Note: the PDK is modified. The flow below ran on IHP SG13G2 with a modified .lib file, in which the cells' delays, pin capacitances and power were randomly rescaled. The results are therefore not those of the original IHP SG13G2. The other PDK files (.lef, .gds, wire RC) are unchanged.

`config.mk`:
```
export PLATFORM = ihp-sg13g2
export DESIGN_NAME = sobel_ctrl
export DESIGN_NICKNAME = d
export VERILOG_FILES = /design/src/rtl/sobel_pkg.sv /design/src/rtl/sobel_ctrl_sync_delay.sv /design/src/rtl/sobel_ctrl.sv
export SDC_FILE = /design/constraint.sdc
export NUM_CORES = 1
export LEC_CHECK = 0
export BUFFER_PORTS_ARGS = -buffer_cell sg13g2_buf_2
export CAP_MARGIN = 5
export CELL_PAD_IN_SITES_DETAIL_PLACEMENT = 1
export CELL_PAD_IN_SITES_GLOBAL_PLACEMENT = 1
export CORE_MARGIN = 20
export CORE_UTILIZATION = 41
export DETAILED_ROUTE_END_ITERATION = 10
export LIB_FILES = /design/modified/sg13g2_stdcell_typ_1p20V_25C.lib
export PLACE_DENSITY = 0.74
export SLEW_MARGIN = 20
export SYNTH_ARGS = -nofsm -noshare
export SYNTH_HDL_FRONTEND = slang
export SYNTH_SLANG_ARGS = --single-unit
```
`constraint.sdc`:
```
create_clock -name clk -period 2 [get_ports clk]
set_input_delay 0.2 -clock clk [delete_from_list [all_inputs] [get_ports clk]]
set_output_delay 0.2 -clock clk [all_outputs]
set_load 0.1 [all_outputs]
```
`src/rtl/sobel_pkg.sv`:
```
// rtl/sobel_pkg.sv - shared FSM state type and window/pipeline constants for sobel_ctrl
package sobel_pkg;

  typedef enum logic [1:0] {
    IDLE   = 2'd0,
    VBLANK = 2'd1,
    LINE   = 2'd2,
    HBLANK = 2'd3
  } sobel_st_t;

  localparam int WIN_SIZE     = 3;
  localparam int DEF_PIPE_LAT = 4;

endpackage

```
`src/rtl/sobel_ctrl_sync_delay.sv`:
```
// rtl/sobel_ctrl_sync_delay.sv - DEPTH-stage delay line for the {dv, hs, vs} timing triple
module sync_delay #(
  parameter int DEPTH = 4
) (
  input  logic       clk,
  input  logic       rst,
  input  logic [2:0] din,
  output logic [2:0] dout
);

  logic [2:0] stage [DEPTH];

  always_ff @(posedge clk or posedge rst) begin
    if (rst) begin
      for (int i = 0; i < DEPTH; i++) stage[i] <= '0;
    end else begin
      stage[0] <= din;
      for (int i = 1; i < DEPTH; i++) stage[i] <= stage[i-1];
    end
  end

  assign dout = stage[DEPTH-1];

endmodule

```
`src/rtl/sobel_ctrl.sv`:
```
// rtl/sobel_ctrl.sv - Sobel front-end timing controller: frame/line FSM, coordinates, window flags.
// Border flag is built only when SOBEL_CTRL_BORDER_EN is defined; otherwise border_o is 0.
module sobel_ctrl
  import sobel_pkg::*;
#(
  parameter int MAX_W    = 2048,
  parameter int MAX_H    = 2048,
  parameter int PIPE_LAT = DEF_PIPE_LAT
) (
  input  logic                   clk,
  input  logic                   rst,
  input  logic                   dv_i,
  input  logic                   hs_i,
  input  logic                   vs_i,
  output logic                   line_end_o,
  output logic [$clog2(MAX_W):0] col_o,
  output logic [$clog2(MAX_H):0] row_o,
  output logic                   win_valid_o,
  output logic                   border_o,
  output logic                   frame_start_o,
  output logic [$clog2(MAX_W):0] width_o,
  output logic                   dv_o,
  output logic                   hs_o,
  output logic                   vs_o,
  output logic                   len_err_o
);

  localparam int CW = $clog2(MAX_W) + 1;
  localparam int RW = $clog2(MAX_H) + 1;
  localparam logic [CW-1:0] COL_MAX = CW'(MAX_W - 1);
  localparam logic [RW-1:0] ROW_MAX = RW'(MAX_H - 1);

  sobel_st_t     state, state_nxt;
  logic          vs_q, vs_rise;
  logic          pix, pix_q;
  logic          start_frame, start_line, end_line, to_vblank;
  logic [CW-1:0] col, width, line_cnt;
  logic [RW-1:0] row;
  logic          len_err;
  logic [2:0]    sync_q;

  assign vs_rise  = vs_i & ~vs_q;
  assign line_cnt = col + CW'(1);

  always_ff @(posedge clk or posedge rst) begin
    if (rst) begin
      state <= IDLE;
      vs_q  <= 1'b0;
    end else begin
      state <= state_nxt;
      vs_q  <= vs_i;
    end
  end

  // vs rising in VBLANK is ignored so a frame can start on the same cycle as a late vs edge
  always_comb begin
    state_nxt   = state;
    pix         = 1'b0;
    start_frame = 1'b0;
    start_line  = 1'b0;
    end_line    = 1'b0;
    to_vblank   = 1'b0;
    case (state)
      IDLE:   if (vs_rise) state_nxt = VBLANK;
      VBLANK: if (dv_i) begin
        state_nxt   = LINE;
        pix         = 1'b1;
        start_frame = 1'b1;
      end
      LINE: begin
        if (vs_rise) begin
          state_nxt = VBLANK;
          to_vblank = 1'b1;
        end else if (dv_i) begin
          pix = 1'b1;
        end else begin
          state_nxt = HBLANK;
          end_line  = 1'b1;
        end
      end
      HBLANK: begin
        if (vs_rise) begin
          state_nxt = VBLANK;
          to_vblank = 1'b1;
        end else if (dv_i) begin
          state_nxt  = LINE;
          pix        = 1'b1;
          start_line = 1'b1;
        end
      end
      default: state_nxt = IDLE;
    endcase
  end

  always_ff @(posedge clk or posedge rst) begin
    if (rst) begin
      col           <= '0;
      row           <= '0;
      width         <= '0;
      len_err       <= 1'b0;
      pix_q         <= 1'b0;
      line_end_o    <= 1'b0;
      frame_start_o <= 1'b0;
    end else begin
      pix_q         <= pix;
      line_end_o    <= end_line;
      frame_start_o <= start_frame;
      if (to_vblank) begin
        col <= '0;
        row <= '0;
      end else if (start_frame) begin
        col     <= '0;
        row     <= '0;
        len_err <= 1'b0;
      end else if (start_line) begin
        col <= '0;
        if (row == ROW_MAX) len_err <= 1'b1;
        else                row     <= row + RW'(1);
      end else if (pix) begin
        if (col == COL_MAX) len_err <= 1'b1;
        else                col     <= col + CW'(1);
      end
      // the first line of each frame defines the reference width for the rest
      if (end_line) begin
        if (row == '0)                width   <= line_cnt;
        else if (line_cnt != width)   len_err <= 1'b1;
      end
    end
  end

  assign col_o       = col;
  assign row_o       = row;
  assign width_o     = width;
  assign len_err_o   = len_err;
  assign win_valid_o = pix_q && (col >= CW'(WIN_SIZE - 1)) && (row >= RW'(WIN_SIZE - 1));

`ifdef SOBEL_CTRL_BORDER_EN
  assign border_o = pix_q && ((col == '0) || (row == '0) ||
                              ((row != '0) && (col == width - CW'(1))));
`else
  assign border_o = 1'b0;
`endif

  sync_delay #(
    .DEPTH(PIPE_LAT)
  ) u_sync_delay (
    .clk (clk),
    .rst (rst),
    .din ({dv_i, hs_i, vs_i}),
    .dout(sync_q)
  );

  assign dv_o = sync_q[2];
  assign hs_o = sync_q[1];
  assign vs_o = sync_q[0];

endmodule

```
`ihp-sg13g2_excerpts/config.mk`:
```
# Some lines of ihp-sg13g2/config.mk
# A value set with ?= is a default, which the design's own settings replace.
export DONT_USE_CELLS += \
sg13g2_lgcp_1 \
sg13g2_sighold \
sg13g2_slgcp_1 \
sg13g2_dfrbp_2
export CORE_MARGIN ?= 17.5
export PLACE_DENSITY ?= 0.65
export MIN_ROUTING_LAYER    ?= Metal2
export MAX_ROUTING_LAYER    ?= Metal5
```
`ihp-sg13g2_excerpts/tech.lef`:
```
# Some lines of ihp-sg13g2/lef/sg13g2_tech.lef
LAYER Metal1
  TYPE ROUTING ;
  DIRECTION HORIZONTAL ;
  PITCH 0.42 ;
  WIDTH 0.16 ;
END Metal1
LAYER Metal2
  TYPE ROUTING ;
  DIRECTION VERTICAL ;
  PITCH 0.48 ;
  WIDTH 0.20 ;
END Metal2
LAYER Metal3
  TYPE ROUTING ;
  DIRECTION HORIZONTAL ;
  PITCH 0.42 ;
  WIDTH 0.20 ;
END Metal3
LAYER Metal4
  TYPE ROUTING ;
  DIRECTION VERTICAL ;
  PITCH 0.48 ;
  WIDTH 0.20 ;
END Metal4
LAYER Metal5
  TYPE ROUTING ;
  DIRECTION HORIZONTAL ;
  PITCH 0.42 ;
  WIDTH 0.20 ;
END Metal5
# Some lines of ihp-sg13g2/lef/sg13g2_stdcell.lef
SITE CoreSite
  CLASS CORE ;
  SIZE 0.48 BY 3.78 ;
END CoreSite
```
`ihp-sg13g2_excerpts/setRC.tcl`:
```
# Some lines of ihp-sg13g2/setRC.tcl
# kohm/um and pF/um, for estimates until the routed wires are extracted.
set_layer_rc -layer Metal2 -resistance 2.53519E-03 -capacitance 1.69121E-04
set_layer_rc -layer Metal3 -resistance 1.54329E-03 -capacitance 1.82832E-04
set_layer_rc -layer Metal4 -resistance 6.31424E-04 -capacitance 1.66454E-04
set_layer_rc -layer Metal5 -resistance 6.84051E-04 -capacitance 8.57431E-05
set_wire_rc -signal -resistance 2.07259E-03 -capacitance 1.73072E-04
set_wire_rc -clock -resistance 2.48603E-03 -capacitance 1.44812E-04
```
`ihp-sg13g2_excerpts/modified/cells.lib`:
```
/* Modified .lib (not the original IHP SG13G2 values) */
/* Excerpt of the modified library that the flow read. Cells: for some kinds of gate, the type with
   the most total area after synthesis (run 1). Some cells of the worst setup path after layout (run
   1) are included. Delay tables are given for some arcs of that path, cut to the rows and columns
   near its slews and loads. Of an arc's conditions, only those that set its delay on the path are
   kept. Further tables are examples, with their first few index points only. Other cells,
   attributes and tables are omitted. */
/* /design/modified/sg13g2_stdcell_typ_1p20V_25C.lib (modified) */
library (sg13g2_stdcell_typ_1p20V_25C) {
  delay_model : table_lookup;
  capacitive_load_unit (1,pf);
  leakage_power_unit : "1pW";
  time_unit : "1ns";
  voltage_unit : "1V";
  nom_voltage : 1.2;
  power_lut_template (POWER_7x7ds1) {
    variable_1 : input_transition_time;
    variable_2 : total_output_net_capacitance;
  }
  lu_table_template (TIMING_DELAY_7x7ds1) {
    variable_1 : input_net_transition;
    variable_2 : total_output_net_capacitance;
  }
  power_lut_template (passive_POWER_7x1ds1) {
    variable_1 : input_transition_time;
  }
  cell (sg13g2_a21oi_1) {
    area : 9.072;
    cell_leakage_power : 52.6594;
    pin (Y) {
      direction : "output";
      function : "!((A1*A2)+B1)";
      max_capacitance : 0.3;
      timing () {
        related_pin : "A1";
        timing_sense : negative_unate;
        timing_type : combinational;
        cell_rise (TIMING_DELAY_7x7ds1) {
          index_1 ("0.0186, 0.0966");
          index_2 ("0.001, 0.0234, 0.039");
          values ( \
            "0.0487866, 0.185851, 0.279485", \
            "0.0755537, 0.219608, 0.313684" \
          );
        }
      }
    }
    pin (A1) {
      direction : "input";
      capacitance : 0.0029235;
    }
    pin (A2) {
      direction : "input";
      capacitance : 0.00295801;
    }
    pin (B1) {
      direction : "input";
      capacitance : 0.00279194;
    }
  }
  cell (sg13g2_and4_1) {
    area : 14.5152;
    cell_leakage_power : 56.2063;
    pin (X) {
      direction : "output";
      function : "(A*B*C*D)";
      max_capacitance : 0.3;
      timing () {
        related_pin : "B";
        timing_sense : positive_unate;
        timing_type : combinational;
        cell_rise (TIMING_DELAY_7x7ds1) {
          index_1 ("0.0186, 0.0966");
          index_2 ("0.001, 0.0234, 0.039");
          values ( \
            "0.191375, 0.316196, 0.383645", \
            "0.235569, 0.360818, 0.428974" \
          );
        }
      }
    }
    pin (A) {
      direction : "input";
      capacitance : 0.00236977;
    }
    pin (B) {
      direction : "input";
      capacitance : 0.00249579;
    }
    pin (C) {
      direction : "input";
      capacitance : 0.00249119;
    }
    pin (D) {
      direction : "input";
      capacitance : 0.00249915;
    }
  }
  cell (sg13g2_buf_16) {
    area : 45.36;
    cell_leakage_power : 845.088;
    pin (X) {
      direction : "output";
      function : "A";
      max_capacitance : 4.8;
    }
    pin (A) {
      direction : "input";
      capacitance : 0.0197779;
    }
  }
  cell (sg13g2_buf_2) {
    area : 9.072;
    pin (X) {
      direction : "output";
      function : "A";
      max_capacitance : 0.6;
      timing () {
        related_pin : "A";
        timing_sense : positive_unate;
        timing_type : combinational;
        cell_fall (TIMING_DELAY_7x7ds1) {
          index_1 ("0.0966, 0.174, 0.3294");
          index_2 ("0.001, 0.0468, 0.078");
          values ( \
            "0.114848, 0.188976, 0.230539", \
            "0.142995, 0.21937, 0.261114", \
            "0.182704, 0.264694, 0.306369" \
          );
        }
      }
    }
    pin (A) {
      direction : "input";
      capacitance : 0.00303834;
    }
  }
  cell (sg13g2_dfrbpq_1) {
    area : 48.9888;
    cell_leakage_power : 255.258;
    pin (Q) {
      direction : "output";
      function : "IQ";
      max_capacitance : 0.3;
    }
    pin (CLK) {
      direction : "input";
      capacitance : 0.00276968;
      internal_power () {
        rise_power (passive_POWER_7x1ds1) {
          index_1 ("0.0186, 0.0966, 0.174");
          values ( \
            "0.0100526, 0.00970106, 0.00972508" \
          );
        }
      }
    }
    pin (D) {
      direction : "input";
      capacitance : 0.00141962;
    }
    pin (RESET_B) {
      direction : "input";
      capacitance : 0.00508666;
    }
    ff (IQ,IQN) {
      clear : "RESET_B'";
      clocked_on : "CLK";
      next_state : "D";
    }
  }
  cell (sg13g2_dfrbpq_2) {
    area : 50.8032;
    pin (Q) {
      direction : "output";
      function : "IQ";
      max_capacitance : 0.6;
      timing () {
        related_pin : "CLK";
        timing_sense : non_unate;
        timing_type : rising_edge;
        cell_rise (TIMING_DELAY_7x7ds1) {
          index_1 ("0.0186, 0.0966, 0.174");
          index_2 ("0.001, 0.0468");
          values ( \
            "0.200975, 0.287094", \
            "0.246034, 0.332142", \
            "0.276858, 0.362947" \
          );
        }
      }
    }
    pin (CLK) {
      direction : "input";
      capacitance : 0.00277906;
    }
    pin (D) {
      direction : "input";
      capacitance : 0.00142328;
    }
    pin (RESET_B) {
      direction : "input";
      capacitance : 0.00513072;
    }
    ff (IQ,IQN) {
      clear : "RESET_B'";
      clocked_on : "CLK";
      next_state : "D";
    }
  }
  cell (sg13g2_inv_1) {
    area : 5.4432;
    cell_leakage_power : 27.7214;
    pin (Y) {
      direction : "output";
      function : "!(A)";
      max_capacitance : 0.3;
      timing () {
        related_pin : "A";
        timing_sense : negative_unate;
        timing_type : combinational;
        cell_rise (TIMING_DELAY_7x7ds1) {
          index_1 ("0.0186, 0.0966");
          index_2 ("0.001, 0.0234");
          values ( \
            "0.0273511, 0.112913", \
            "0.0529784, 0.169414" \
          );
        }
      }
    }
    pin (A) {
      direction : "input";
      capacitance : 0.00346961;
    }
  }
  cell (sg13g2_mux2_1) {
    area : 18.144;
    cell_leakage_power : 160.12;
    pin (X) {
      direction : "output";
      function : "(!S*A0)+(S*A1)";
      max_capacitance : 0.3;
      timing () {
        related_pin : "A0";
        timing_sense : positive_unate;
        timing_type : combinational;
        cell_rise (TIMING_DELAY_7x7ds1) {
          index_1 ("0.0186, 0.0966, 0.174");
          index_2 ("0.001, 0.0234");
          values ( \
            "0.104979, 0.198819", \
            "0.152169, 0.246451", \
            "0.184282, 0.27975" \
          );
        }
      }
    }
    pin (A0) {
      direction : "input";
      capacitance : 0.00258591;
    }
    pin (A1) {
      direction : "input";
      capacitance : 0.00268269;
    }
    pin (S) {
      direction : "input";
      capacitance : 0.00469679;
    }
  }
  cell (sg13g2_nand3_1) {
    area : 9.072;
    cell_leakage_power : 34.8739;
    pin (Y) {
      direction : "output";
      function : "!(A*B*C)";
      max_capacitance : 0.3;
    }
    pin (A) {
      direction : "input";
      capacitance : 0.00388769;
    }
    pin (B) {
      direction : "input";
      capacitance : 0.00406281;
    }
    pin (C) {
      direction : "input";
      capacitance : 0.00402188;
    }
  }
  cell (sg13g2_nand4_1) {
    area : 10.8864;
    pin (Y) {
      direction : "output";
      function : "!(A*B*C*D)";
      max_capacitance : 0.3;
      timing () {
        related_pin : "D";
        timing_sense : negative_unate;
        timing_type : combinational;
        cell_fall (TIMING_DELAY_7x7ds1) {
          index_1 ("0.0966, 0.174");
          index_2 ("0.001, 0.0234");
          values ( \
            "0.114234, 0.304484", \
            "0.132825, 0.329108" \
          );
        }
      }
    }
    pin (A) {
      direction : "input";
      capacitance : 0.00387589;
    }
    pin (B) {
      direction : "input";
      capacitance : 0.00406396;
    }
    pin (C) {
      direction : "input";
      capacitance : 0.00408924;
    }
    pin (D) {
      direction : "input";
      capacitance : 0.00404911;
    }
  }
  cell (sg13g2_nor2_1) {
    area : 7.2576;
    cell_leakage_power : 33.9986;
    pin (Y) {
      direction : "output";
      function : "!(A+B)";
      max_capacitance : 0.3;
      timing () {
        related_pin : "A";
        timing_sense : negative_unate;
        timing_type : combinational;
        cell_rise (TIMING_DELAY_7x7ds1) {
          index_1 ("0.0186, 0.0966, 0.174");
          index_2 ("0.001, 0.0234");
          values ( \
            "0.0587271, 0.242084", \
            "0.0918548, 0.285656", \
            "0.109855, 0.323674" \
          );
        }
      }
      internal_power () {
        related_pin : "B";
        rise_power (POWER_7x7ds1) {
          index_1 ("0.0186, 0.0966, 0.174");
          index_2 ("0.001, 0.0234, 0.039");
          values ( \
            "0.00227585, 0.00270153, 0.00270408", \
            "0.00219086, 0.00244346, 0.00247965", \
            "0.00234786, 0.00242092, 0.00244032" \
          );
        }
      }
    }
    pin (A) {
      direction : "input";
      capacitance : 0.00419614;
    }
    pin (B) {
      direction : "input";
      capacitance : 0.0040283;
    }
  }
  cell (sg13g2_nor3_2) {
    area : 16.3296;
    pin (Y) {
      direction : "output";
      function : "!(A+B+C)";
      max_capacitance : 0.6;
      timing () {
        related_pin : "B";
        timing_sense : negative_unate;
        timing_type : combinational;
        cell_fall (TIMING_DELAY_7x7ds1) {
          index_1 ("0.0186, 0.0966");
          index_2 ("0.001, 0.0468");
          values ( \
            "0.0363947, 0.110653", \
            "0.0742175, 0.176273" \
          );
        }
      }
    }
    pin (A) {
      direction : "input";
      capacitance : 0.00794837;
    }
    pin (B) {
      direction : "input";
      capacitance : 0.00793748;
    }
    pin (C) {
      direction : "input";
      capacitance : 0.00768915;
    }
  }
  cell (sg13g2_o21ai_1) {
    area : 9.072;
    cell_leakage_power : 69.652;
    pin (Y) {
      direction : "output";
      function : "!((A1+A2)*B1)";
      max_capacitance : 0.3;
      timing () {
        related_pin : "A1";
        timing_sense : negative_unate;
        timing_type : combinational;
        cell_rise (TIMING_DELAY_7x7ds1) {
          index_1 ("0.0186, 0.0966, 0.174");
          index_2 ("0.001, 0.0234, 0.039");
          values ( \
            "0.0701836, 0.234808, 0.347533", \
            "0.100116, 0.268834, 0.381856", \
            "0.119578, 0.297953, 0.411389" \
          );
        }
      }
    }
    pin (A1) {
      direction : "input";
      capacitance : 0.00445045;
    }
    pin (A2) {
      direction : "input";
      capacitance : 0.00440959;
    }
    pin (B1) {
      direction : "input";
      capacitance : 0.00423671;
    }
  }
  cell (sg13g2_or4_1) {
    area : 14.5152;
    cell_leakage_power : 49.6436;
    pin (X) {
      direction : "output";
      function : "(A+B+C+D)";
      max_capacitance : 0.3;
      timing () {
        related_pin : "A";
        timing_sense : positive_unate;
        timing_type : combinational;
        cell_rise (TIMING_DELAY_7x7ds1) {
          index_1 ("0.0186, 0.0966");
          index_2 ("0.001, 0.0234, 0.039");
          values ( \
            "0.124292, 0.252431, 0.333732", \
            "0.203559, 0.331417, 0.412745" \
          );
        }
      }
    }
    pin (A) {
      direction : "input";
      capacitance : 0.00326069;
    }
    pin (B) {
      direction : "input";
      capacitance : 0.00314641;
    }
    pin (C) {
      direction : "input";
      capacitance : 0.00310513;
    }
    pin (D) {
      direction : "input";
      capacitance : 0.00300169;
    }
  }
  cell (sg13g2_tielo) {
    area : 7.2576;
    cell_leakage_power : 41.0721;
    pin (L_LO) {
      direction : "output";
      function : "0";
    }
  }
  cell (sg13g2_xnor2_1) {
    area : 14.5152;
    cell_leakage_power : 146.075;
    pin (Y) {
      direction : "output";
      function : "!(A^B)";
      max_capacitance : 0.3;
      timing () {
        related_pin : "B";
        timing_sense : positive_unate;
        timing_type : combinational;
        when : "A";
        cell_fall (TIMING_DELAY_7x7ds1) {
          index_1 ("0.0186, 0.0966");
          index_2 ("0.001, 0.0234");
          values ( \
            "0.0848891, 0.192564", \
            "0.12267, 0.233193" \
          );
        }
      }
      internal_power () {
        related_pin : "B";
        rise_power (POWER_7x7ds1) {
          index_1 ("0.0186, 0.0966");
          index_2 ("0.001, 0.0234");
          values ( \
            "0.00827285, 0.00823846", \
            "0.00792217, 0.00808612" \
          );
        }
      }
    }
    pin (A) {
      direction : "input";
      capacitance : 0.00775807;
    }
    pin (B) {
      direction : "input";
      capacitance : 0.00702187;
    }
  }
}
```
(results with the modified .lib)
# Word level (Yosys, flattened, before mapping)
# Cells that the tools add are included.
dict set report word_totals {
  regBits 55
  in_bits 5
  output_inout_bits 44
  word_cells 74
}
dict set report op_classes {
  add_sub_neg 2
  n_lt_le_gt_ge 2
  eq_ne 10
  n_mux 34
  bitwise_logic 2
  n_reduce_logical 11
}
# operator count
set op_table {}
lappend op_table {{$mux W12} 9}
lappend op_table {{$add A12 B1 Y12 const B} 2}
lappend op_table {{$eq A12 B11 Y1 const B} 2}
lappend op_table {{$ge A12 B2 Y1 const B} 2}
lappend op_table {{$mux W1} 18}
lappend op_table {{$logic_not A12 Y1} 1}
lappend op_table {{$ne A12 B12 Y1} 1}
lappend op_table {{$mux W2} 5}
lappend op_table {{$pmux W2 S4} 1}
lappend op_table {{$reduce_and A2 Y1} 4}
lappend op_table {{$ne A3 B3 Y1 const B} 2}
lappend op_table {{$eq A2 B2 Y1 const B} 2}
lappend op_table {{$ne A4 B4 Y1 const B} 1}
lappend op_table {{$reduce_bool A4 Y1} 1}
lappend op_table {{$reduce_bool A3 Y1} 1}
lappend op_table {{$eq A2 B1 Y1 const B} 1}
lappend op_table {{$logic_and A1 B1 Y1} 2}
lappend op_table {{$logic_not A2 Y1} 1}
lappend op_table {{$ne A2 B2 Y1 const B} 1}
lappend op_table {{$pmux W1 S2} 1}
lappend op_table {{$reduce_or A2 Y1} 1}
lappend op_table {{$and A1 B1 Y1} 1}
lappend op_table {{$not A1 Y1} 1}

# Depth between registers and ports, before layout
# Gate-level depths: netlist (run 1).
dict set report logic_depth {
  depth_word 11
  ltp_mapped 9
  mapped_depth_nobuf 6
}

# By module
# A second synthesis (run 1) with hierarchy kept.
dict set report hier_totals {
  hier_cells 312
  hier_area_um2 5308.9
}
# module n_inst cells_per_inst area_each_um2 seq_area_each_um2
set by_module_without_submodules {}
lappend by_module_without_submodules {sobel_ctrl 1 296 4692.0 2106.5}
lappend by_module_without_submodules {sync_delay 1 16 616.9 587.9}

# Least setup slack after synthesis (run 1)
# OpenSTA, ideal clock, no wires.
dict set report synth_timing {
  path_type {reg-to-reg}
  from {reg col[1], in the netlist col_o[1]}
  to {reg len_err, in the netlist len_err_o}
  arrival_time_ps 2433
  setup_slack_ps -586
  stages_incl_launch_ff 9
  path_buffers 2
  period_less_slack_ps 2586
  cell_sequence {dfrbpq_1 > buf_16 > and4_1 > buf_4 > nand4_1 > or4_1 > and4_1 > nor4_2 > o21ai_1}
}
dict set report synth_via {
  elab_chain_len 9
  elab_cells_between_ends 11
}
# element line
set synth_lines {}
lappend synth_lines {{start, declared} sobel_ctrl.sv:37} ;# logic [CW-1:0] col, width, line_cnt;
lappend synth_lines {{start signal, assigned} sobel_ctrl.sv:121} ;# else col <= col + CW'(1);
lappend synth_lines {{branches (longest 8 deep; another with $add A12 B1 Y12)} n/a}
lappend synth_lines {{$mux W1 *} sobel_ctrl.sv:124} ;# if (end_line) begin
lappend synth_lines {{end signal, assigned} sobel_ctrl.sv:114} ;# len_err <= 1'b0;
lappend synth_lines {{end signal, assigned} sobel_ctrl.sv:117} ;# if (row == ROW_MAX) len_err <= 1'b1;
lappend synth_lines {{end signal, assigned} sobel_ctrl.sv:126} ;# else if (line_cnt != width) len_err <= 1'b1;
lappend synth_lines {{end, declared} sobel_ctrl.sv:39} ;# logic len_err;
# Every way passes the cells marked *.
# A chain may end at the register's enable or synchronous reset.

# Worst setup path in the final report (run 1)
dict set report layout_timing {
  from {reg col[2], in the netlist col_o[2]}
  to {reg col[4], in the netlist col_o[4]}
}
dict set report layout_via {
  elab_chain_len 6
  elab_cells_between_ends 9
}
# element line
set layout_lines {}
lappend layout_lines {{$add A12 B1 Y12} sobel_ctrl.sv:121}
lappend layout_lines {{$mux W12} sobel_ctrl.sv:120} ;# if (col == COL_MAX) len_err <= 1'b1;
lappend layout_lines {{$mux W12} sobel_ctrl.sv:119} ;# end else if (pix) begin
lappend layout_lines {{$mux W12} sobel_ctrl.sv:115} ;# end else if (start_line) begin
lappend layout_lines {{$mux W12} sobel_ctrl.sv:111} ;# end else if (start_frame) begin
lappend layout_lines {{$mux W12} sobel_ctrl.sv:108} ;# if (to_vblank) begin
# Parallel ways exist; a longest one is shown, timed or not. The select of a mux whose other input is x is not followed.

# Cells and area after synthesis (run 1), for the excerpt's cell types
# lib_cell count total_area_um2
set synth_cell_usage {}
lappend synth_cell_usage {dfrbpq_1 54 2645.4}
lappend synth_cell_usage {xnor2_1 27 391.9}
lappend synth_cell_usage {nor2_1 44 319.3}
lappend synth_cell_usage {a21oi_1 20 181.4}
lappend synth_cell_usage {nand3_1 11 99.8}
lappend synth_cell_usage {buf_16 2 90.7}
lappend synth_cell_usage {nand4_1 8 87.1}
lappend synth_cell_usage {o21ai_1 8 72.6}
lappend synth_cell_usage {and4_1 4 58.1}
lappend synth_cell_usage {inv_1 9 49.0}
lappend synth_cell_usage {mux2_1 1 18.1}
lappend synth_cell_usage {nor3_2 1 16.3}
lappend synth_cell_usage {or4_1 1 14.5}
lappend synth_cell_usage {buf_2 1 9.1}
lappend synth_cell_usage {tielo 1 7.3}
lappend synth_cell_usage {{types not in the excerpt (19)} 104 1101.2}
lappend synth_cell_usage {{all cells} 296 5161.8}

# Worst setup path after layout (run 1), arc by arc
# Extracted parasitics: loads include the wires, and delays are computed at the effective capacitance, not at the whole load.
dict set report layout_launch {
  path_type {reg-to-reg}
  launch_clock_arrival_ns 0.2959
}
# lib_cell arc edges input_wire_delay_ns in_slew_ns load_pF cell_delay_ns
set layout_arcs {}
lappend layout_arcs {dfrbpq_2 {CLK -> Q} {rise -> rise} 0.0000 0.0608 0.0234 0.2673}
lappend layout_arcs {and4_1 {B -> X} {rise -> rise} 0.0003 0.0711 0.0148 0.2981}
lappend layout_arcs {nand4_1 {D -> Y} {rise -> fall} 0.0003 0.1242 0.0122 0.2166}
lappend layout_arcs {buf_2 {A -> X} {fall -> fall} 0.0001 0.2038 0.0136 0.1719}
lappend layout_arcs {nor3_2 {A -> Y} {fall -> rise} 0.0001 0.0463 0.0293 0.2876}
lappend layout_arcs {buf_8 {A -> X} {rise -> rise} 0.0003 0.3096 0.0840 0.2175}
lappend layout_arcs {nor3_2 {B -> Y} {rise -> fall} 0.0012 0.0737 0.0112 0.0841}
lappend layout_arcs {xnor2_1 {B -> Y} {fall -> fall} 0.0002 0.0713 0.0061 0.1353}
lappend layout_arcs {nor2_1 {A -> Y} {fall -> rise} 0.0000 0.0933 0.0034 0.1108}
dict set report layout_capture {
  arrival_time_ns 2.0878
  t_required_ns 2.1444
  setup_slack_ns 0.0567
}

(results with the modified .lib)
==> impl_results.md, run 1 <==
* DR vias/cell at 5.890
* Non-filler cells, final at 391
* Number of synthesis warnings at 1
* GRT Resource Usage Total at 0.06314
* Core area at 11,840 µm²
* Avg Synthesized Cell Area at 17.44 µm²
* Row count at 28
* Die Area at 23,170 µm²
* Type of origin of the critical path: flop
* Max Slew Vio Count at 0
* Final Hold Fails at 0
* Hold depth at 1
* Most used cell, CP: nor3_2
* Internal reg-to-reg setup slack at 0.06 ns
* Worst VDD drop at 4.472 mV
* Placed instance count at 369
* Worst min path class: input port to flop
* Setup violations, final at 0
* Lkg Pwr at 238.6 nW
* TNS Setup at 0 ns
* Slew @ Worst Pin at 0.3771 ns
* Iter 0 DRT Violations at 113
* Post-route cell area at 6071 µm²
* Min-Delay Endpoint: u_sync_delay.stage[11]
* Place WS at -0.05908 ns
* Detail Route Metal3 WL at 4.421 mm
* Synthesized cell area at 5162 µm²
* RR Startpoint: col_o[2]
* HP Start: dv_i
* Nets at 392
* DRT antenna net count at 0
* Power per cell area at 572.2 nW/µm²
* Final min period at 1.943 ns
* Syn_nets at 301
* Vias post-DR at 2,303
* Reg2reg end: col_o[4]
* Placed cell area at 5768 µm²
* Max FO, Critical Path at 8
* Max-fanout violation count at 0
* Share of the clock period used by the worst path at 0.9717
* CTS Buffer Depth at 2
* Critical Path RT at 2.14 ns
* Final core occ at 0.5129
* Fill cells at 802
* First-pass iteration count of the detailed router at 4
* TritonCTS clock tree: built
* Clock transition at path regs at 0.06 ns
* Achievable Freq at 514.6 MHz
* Sequential-to-total area share from yosys stat at 0.5125
* Initial antenna violation count at 0
* WL final at 10.63 mm
* Clock latency on the worst-skew pair at 0.30 ns
* RSZ-0062 raised after global routing: yes
* Die Wd at 152.2 µm
* Die height at 152.2 µm
* I/O pins at 49
* Share of layout cells above drive strength 1 at 0.2660
* Worst Path Arrival at 2.09 ns
* Port buffer count at 47
* Power Total at 3.474 mW
* Crit path kind: flop to flop
* DR WL/cell at 27.18 µm
* Number of diodes at 0
* Slew margin rel. at 0.8496
* DRC violations left at 0
* Synth Instances at 296
* DP HPWL at 8.153 mm
* Post-Route Skew at 0.01114 ns
* R2R depth at 8
* # Taps at 0
* Total CTS buffers at 9
* Clk sinks at 54
* Root buffer cell: buf_4
* DRT Metal2 WL at 6.043 mm
* First-pass GRT wire length at 16.63 mm
* Starting Density at 0.4361
* Htree depth at 3
* Grt ovf at 0
* Synth unique cells at 34
* Metal4 WL at 158 µm
* Worst setup EP type: flop
* Setup WS post-layout at 0.05667 ns
* Register bit total from synthesis at 54
* Crit-path max cell delay at 0.30 ns
* Largest net degree at the start of global routing at 9
* Routability cong. at 0.5143
* Outcome: complete, no violations
* Critical-path cell list: and4_1, nand4_1, buf_2, nor3_2, buf_8, nor3_2, xnor2_1, nor2_1
* Vias in the first global route at 2,471
* WHS at 0.07104 ns
* Synth Flop Type: dfrbpq_1
* Layout area overhead at 17.61%
* Slowest CP cell: and4_1
* Max-cap viol count at 0
[how the worst max path moves through the flow]
stage / startpoint / cells past startpoint / slack, ns / end
4_1_cts: col_o[1] / 8 / 0.01 / col_o[4]
3_3_place_gp: col_o[2] / 8 / 0.02 / len_err_o
2_1_floorplan: col_o[2] / 8 / -0.28 / len_err_o
3_5_place_dp: col_o[2] / 8 / -0.06 / len_err_o
5_1_grt: col_o[2] / 8 / -0.05 / col_o[4]
6_report: col_o[2] / 8 / 0.06 / col_o[4]
[worst max-delay path: cells and delay by family, from the launching register on]
kind / cells / cell delay [ns]
xor gates and xnor gates: 1 / 0.14
buffers and inverters: 2 / 0.39
DFF: 1 / 0.27
and+or+nand+nor: 5 / 1.00
[state kept, by name, indices dropped and copies added, names as in the netlist]
name,cells
u_sync_delay.stage,9
len_err_o,1
line_end_o,1
pix_q,1
width_o,12
u_sync_delay.dout,3
col_o,12
row_o,12
frame_start_o,1
state,2
[cells in the final DEF, fill, tap and decap left out, drive strengths merged, types with 2 or more instances in the layout]
master,instances
xnor2,27
nand3,11
and2,7
nor3,21
dfrbpq,54
a221oi,2
inv,9
nor2b,9
nor4,8
nor2,44
xor2,14
a22oi,4
o21ai,8
nand3b,2
dlygate4sd3,2
nand4,8
nand2b,4
a21oi,20
and4,4
nand2,12
buf,112
and3,4
[Yosys cell counts (3+ instances only)]
library cell	count	area share
a21oi_1	20	0.035
a22oi_1	4	0.0084
and2_1	6	0.011
and3_1	3	0.0074
and4_1	4	0.011
buf_1	10	0.014
buf_4	4	0.011
dfrbpq_1	54	0.51
inv_1	9	0.0095
nand2_1	12	0.017
nand2b_1	4	0.0070
nand3_1	11	0.019
nand4_1	8	0.017
nor2_1	44	0.062
nor2b_1	9	0.016
nor3_1	20	0.035
nor4_1	7	0.015
o21ai_1	8	0.014
xnor2_1	27	0.076
xor2_1	14	0.039
[per-layer routing]
layer,GRT usage,share of wire
Metal5,0,0.00038
Metal4,0,0.015
Metal3,0.09527,0.42
Metal2,0.1657,0.57
[kinds of logic after synthesis]
group / after synthesis / share of synthesized area
AOI/OAI and AO/OA: 34 / 0.06324
xor gates and xnor gates: 41 / 0.1153
buffers and inverters: 28 / 0.06327
DFF: 54 / 0.5125
muxes: 1 / 0.003515
other: 1 / 0.001406
and+or+nand+nor: 137 / 0.2408
[what timing repair did]
| item | 4_1_cts | 5_1_grt |
|---|---|---|
| setup endpoints to repair | 3 | 13 |
| pin swaps | 1 | 4 |
| gates resized for setup | 0 | 8 |
| setup buffers | 1 | 4 |
| hold endpoints to repair | 2 | 0 |
| hold buffers | 2 | 0 |
[layout make-up]
type	count	area, µm²	share of cell area
sequential	54	2676	0.4408
tie	1	7.258	0.001195
multi-input combinational	213	2284	0.3763
clock buffer	15	177.8	0.02929
inverter	9	48.99	0.008069
timing repair buffer	99	876.4	0.1444
[report_power, final]
part           internal (mW)  switching (mW)
Clock                  0.196           0.244
Combinational          0.303           0.979
Sequential              1.57           0.180
Total                   2.07            1.40
Power figures use the tool's default switching activity.
==> run 2: changes to the inputs <==
--- a/config.mk
+++ b/config.mk
@@ -14,6 +14,7 @@
 export DETAILED_ROUTE_END_ITERATION = 10
 export LIB_FILES = /design/modified/sg13g2_stdcell_typ_1p20V_25C.lib
 export PLACE_DENSITY = 0.74
+export SETUP_SLACK_MARGIN = 0.15
 export SLEW_MARGIN = 20
 export SYNTH_ARGS = -nofsm -noshare
 export SYNTH_HDL_FRONTEND = slang
(results with the modified .lib)
==> run 2 against run 1 <==
  * Total power grew 0.49%
  * Count of clock-buffer cells in the layout rose by 1
  * Flip-flop and latch count is the same
  * Cell area rose by 1.6%
  * Clock power increased by 2%
  * Setup slack better by 0.094 ns
  * Critical endpoint is now col_o[6]
  * Largest power group unchanged
==> impl_results.md, run 2 (synthesis results as in run 1) <==
* Outcome: complete, no violations
* Pint at 2.086 mW
* Clk sinks at 54
* Final core occ at 0.5210
* Final min period at 1.850 ns
* WL final at 10.65 mm
* Max-cap viol count at 0
* Die Wd at 152.2 µm
* Non-filler cells, final at 398
* Slew margin rel. at 0.8563
* Most used cell, CP: nor3_2
* Htree depth at 3
* Layout area overhead at 19.47%
* DP HPWL at 8.046 mm
* Port buffer count at 47
* Crit-path max cell delay at 0.33 ns
* Post-Route Skew at 0.01076 ns
* Crit path kind: flop to flop
* Share of layout cells above drive strength 1 at 0.3015
* I/O pins at 49
* Worst setup EP type: flop
* Power per cell area at 566.0 nW/µm²
* Worst VDD drop at 5.204 mV
* Die height at 152.2 µm
* Max Slew Vio Count at 0
* RSZ-0062 raised after global routing: yes
* Largest net degree at the start of global routing at 9
* Vias in the first global route at 2,565
* Clock share of power at 0.129
* Iter 0 DRT Violations at 127
* Number of diodes at 0
* Type of origin of the critical path: flop
* Die Area at 23,170 µm²
* Place WS at -0.0001651 ns
* Setup WS post-layout at 0.1505 ns
* CTS Buffer Depth at 2
* Grt ovf at 0
* Worst min path class: input port to flop
* Starting Density at 0.4361
* First-pass iteration count of the detailed router at 4
* Comb power frac at 0.370
* Initial antenna violation count at 0
* Top Layer Used: Metal4
* # Taps at 0
* Root buffer cell: buf_4
* Nets at 398
* TritonCTS clock tree: built
* Slew @ Worst Pin at 0.3604 ns
* Achievable Freq at 540.7 MHz
* Max FO, Critical Path at 8
* Total CTS buffers at 9
* DR vias/cell at 5.902
* Clock transition at path regs at 0.06 ns
* Most common cell after layout, fill and taps aside: buf_2
* DRT Metal2 WL at 5.973 mm
* Slowest CP cell: and4_2
* Detail Route Metal3 WL at 4.573 mm
* Placed instance count at 367
* Row count at 28
* P_sw at 1.404 mW
* First-pass GRT wire length at 16.78 mm
* Setup violations, final at 0
* Clock latency on the worst-skew pair at 0.30 ns
* Core area at 11,840 µm²
* Fill cells at 805
* DR WL/cell at 26.75 µm
* Routability cong. at 0.5130
* Critical-path cell list: and4_2, nand4_1, buf_2, nor3_2, buf_8, nor3_2, xnor2_1, nor2_1
* GRT Resource Usage Total at 0.06297
* Lkg Pwr at 233.4 nW
* Switching portion of total power at 0.4022
* Share of the clock period used by the worst path at 0.9248
* Critical Path RT at 2.14 ns
* Max-fanout violation count at 0
* Vias post-DR at 2,349
* Metal4 WL at 99 µm
* Worst Path Arrival at 1.99 ns
* Most frequent cells in the layout: buf_2, nor2_1, buf_1
* Final Hold Fails at 0
* Reg power frac at 0.501
* DRT antenna net count at 0
* DRC violations left at 0
==> run 2: final cells by class <==
class / count / area, µm² / area share
clock buffers: 16 / 185.1 / 0.03001
inverters: 9 / 48.99 / 0.007944
multi-input cells: 213 / 2297 / 0.3725
flip-flops and latches: 54 / 2682 / 0.4348
tie cells: 1 / 7.258 / 0.001177
repair buffers: 105 / 947.1 / 0.1536
==> run 2: path summary, 6_finish.rpt <==
kind,from,to,slack [ns],cells past startpoint
worst max-delay path,col_o[0],col_o[6],0.15,8
min in group asynchronous,rst,width_o[3],0.31,2
worst max register to register,col_o[0],col_o[6],0.15,8
worst min register to register,u_sync_delay.stage[4],u_sync_delay.dout[1],0.24,0
worst min-delay path,dv_i,u_sync_delay.stage[11],0.07,1
max in group asynchronous,rst,row_o[7],1.13,4
==> run 2: metal layers <==
layer	vias up	global-route usage
Metal2	1085	0.1640
Metal1	1244	-
Metal4	0	0
Metal3	20	0.09601
Metal5	-	0
==> run 2: timing repair <==
item	CTS	global route
hold buffers	2	0
setup buffers	2	11
endpoints found under the setup margin	10	27
endpoints found under the hold margin	2	0
pin swaps	3	18
resized for setup	4	16
==> run 2: through the flow <==
step	cell area [µm²]	hold WS, ns	power, mW	TNS, ns
finish	6167	0.07168	3.491	0
global route	6167	0.03655	3.653	0
CTS	6017	0.06012	3.486	0
detailed placement	5761	0.2230	3.035	-0.0001651
global placement	5761	0.2220	3.013	0
floorplan	5287	0.2215	2.792	-2.608
==> run 2: critical path: cells and delay by family, from the launching register on <==
kind | cells | cell delay, ns
DFF | 1 | 0.26
and+or+nand+nor | 5 | 0.90
xor gates and xnor gates | 1 | 0.15
buffers and inverters | 2 | 0.36
==> run 2: power groups by stage <==
stage	Combinational [mW]	Sequential, mW	Clock (mW)
6_report	1.29	1.75	0.450
5_1_grt	1.37	1.77	0.509
4_1_cts	1.27	1.75	0.466
3_5_place_dp	1.26	1.78	0
3_3_place_gp	1.25	1.77	0
2_1_floorplan	0.446	2.35	0
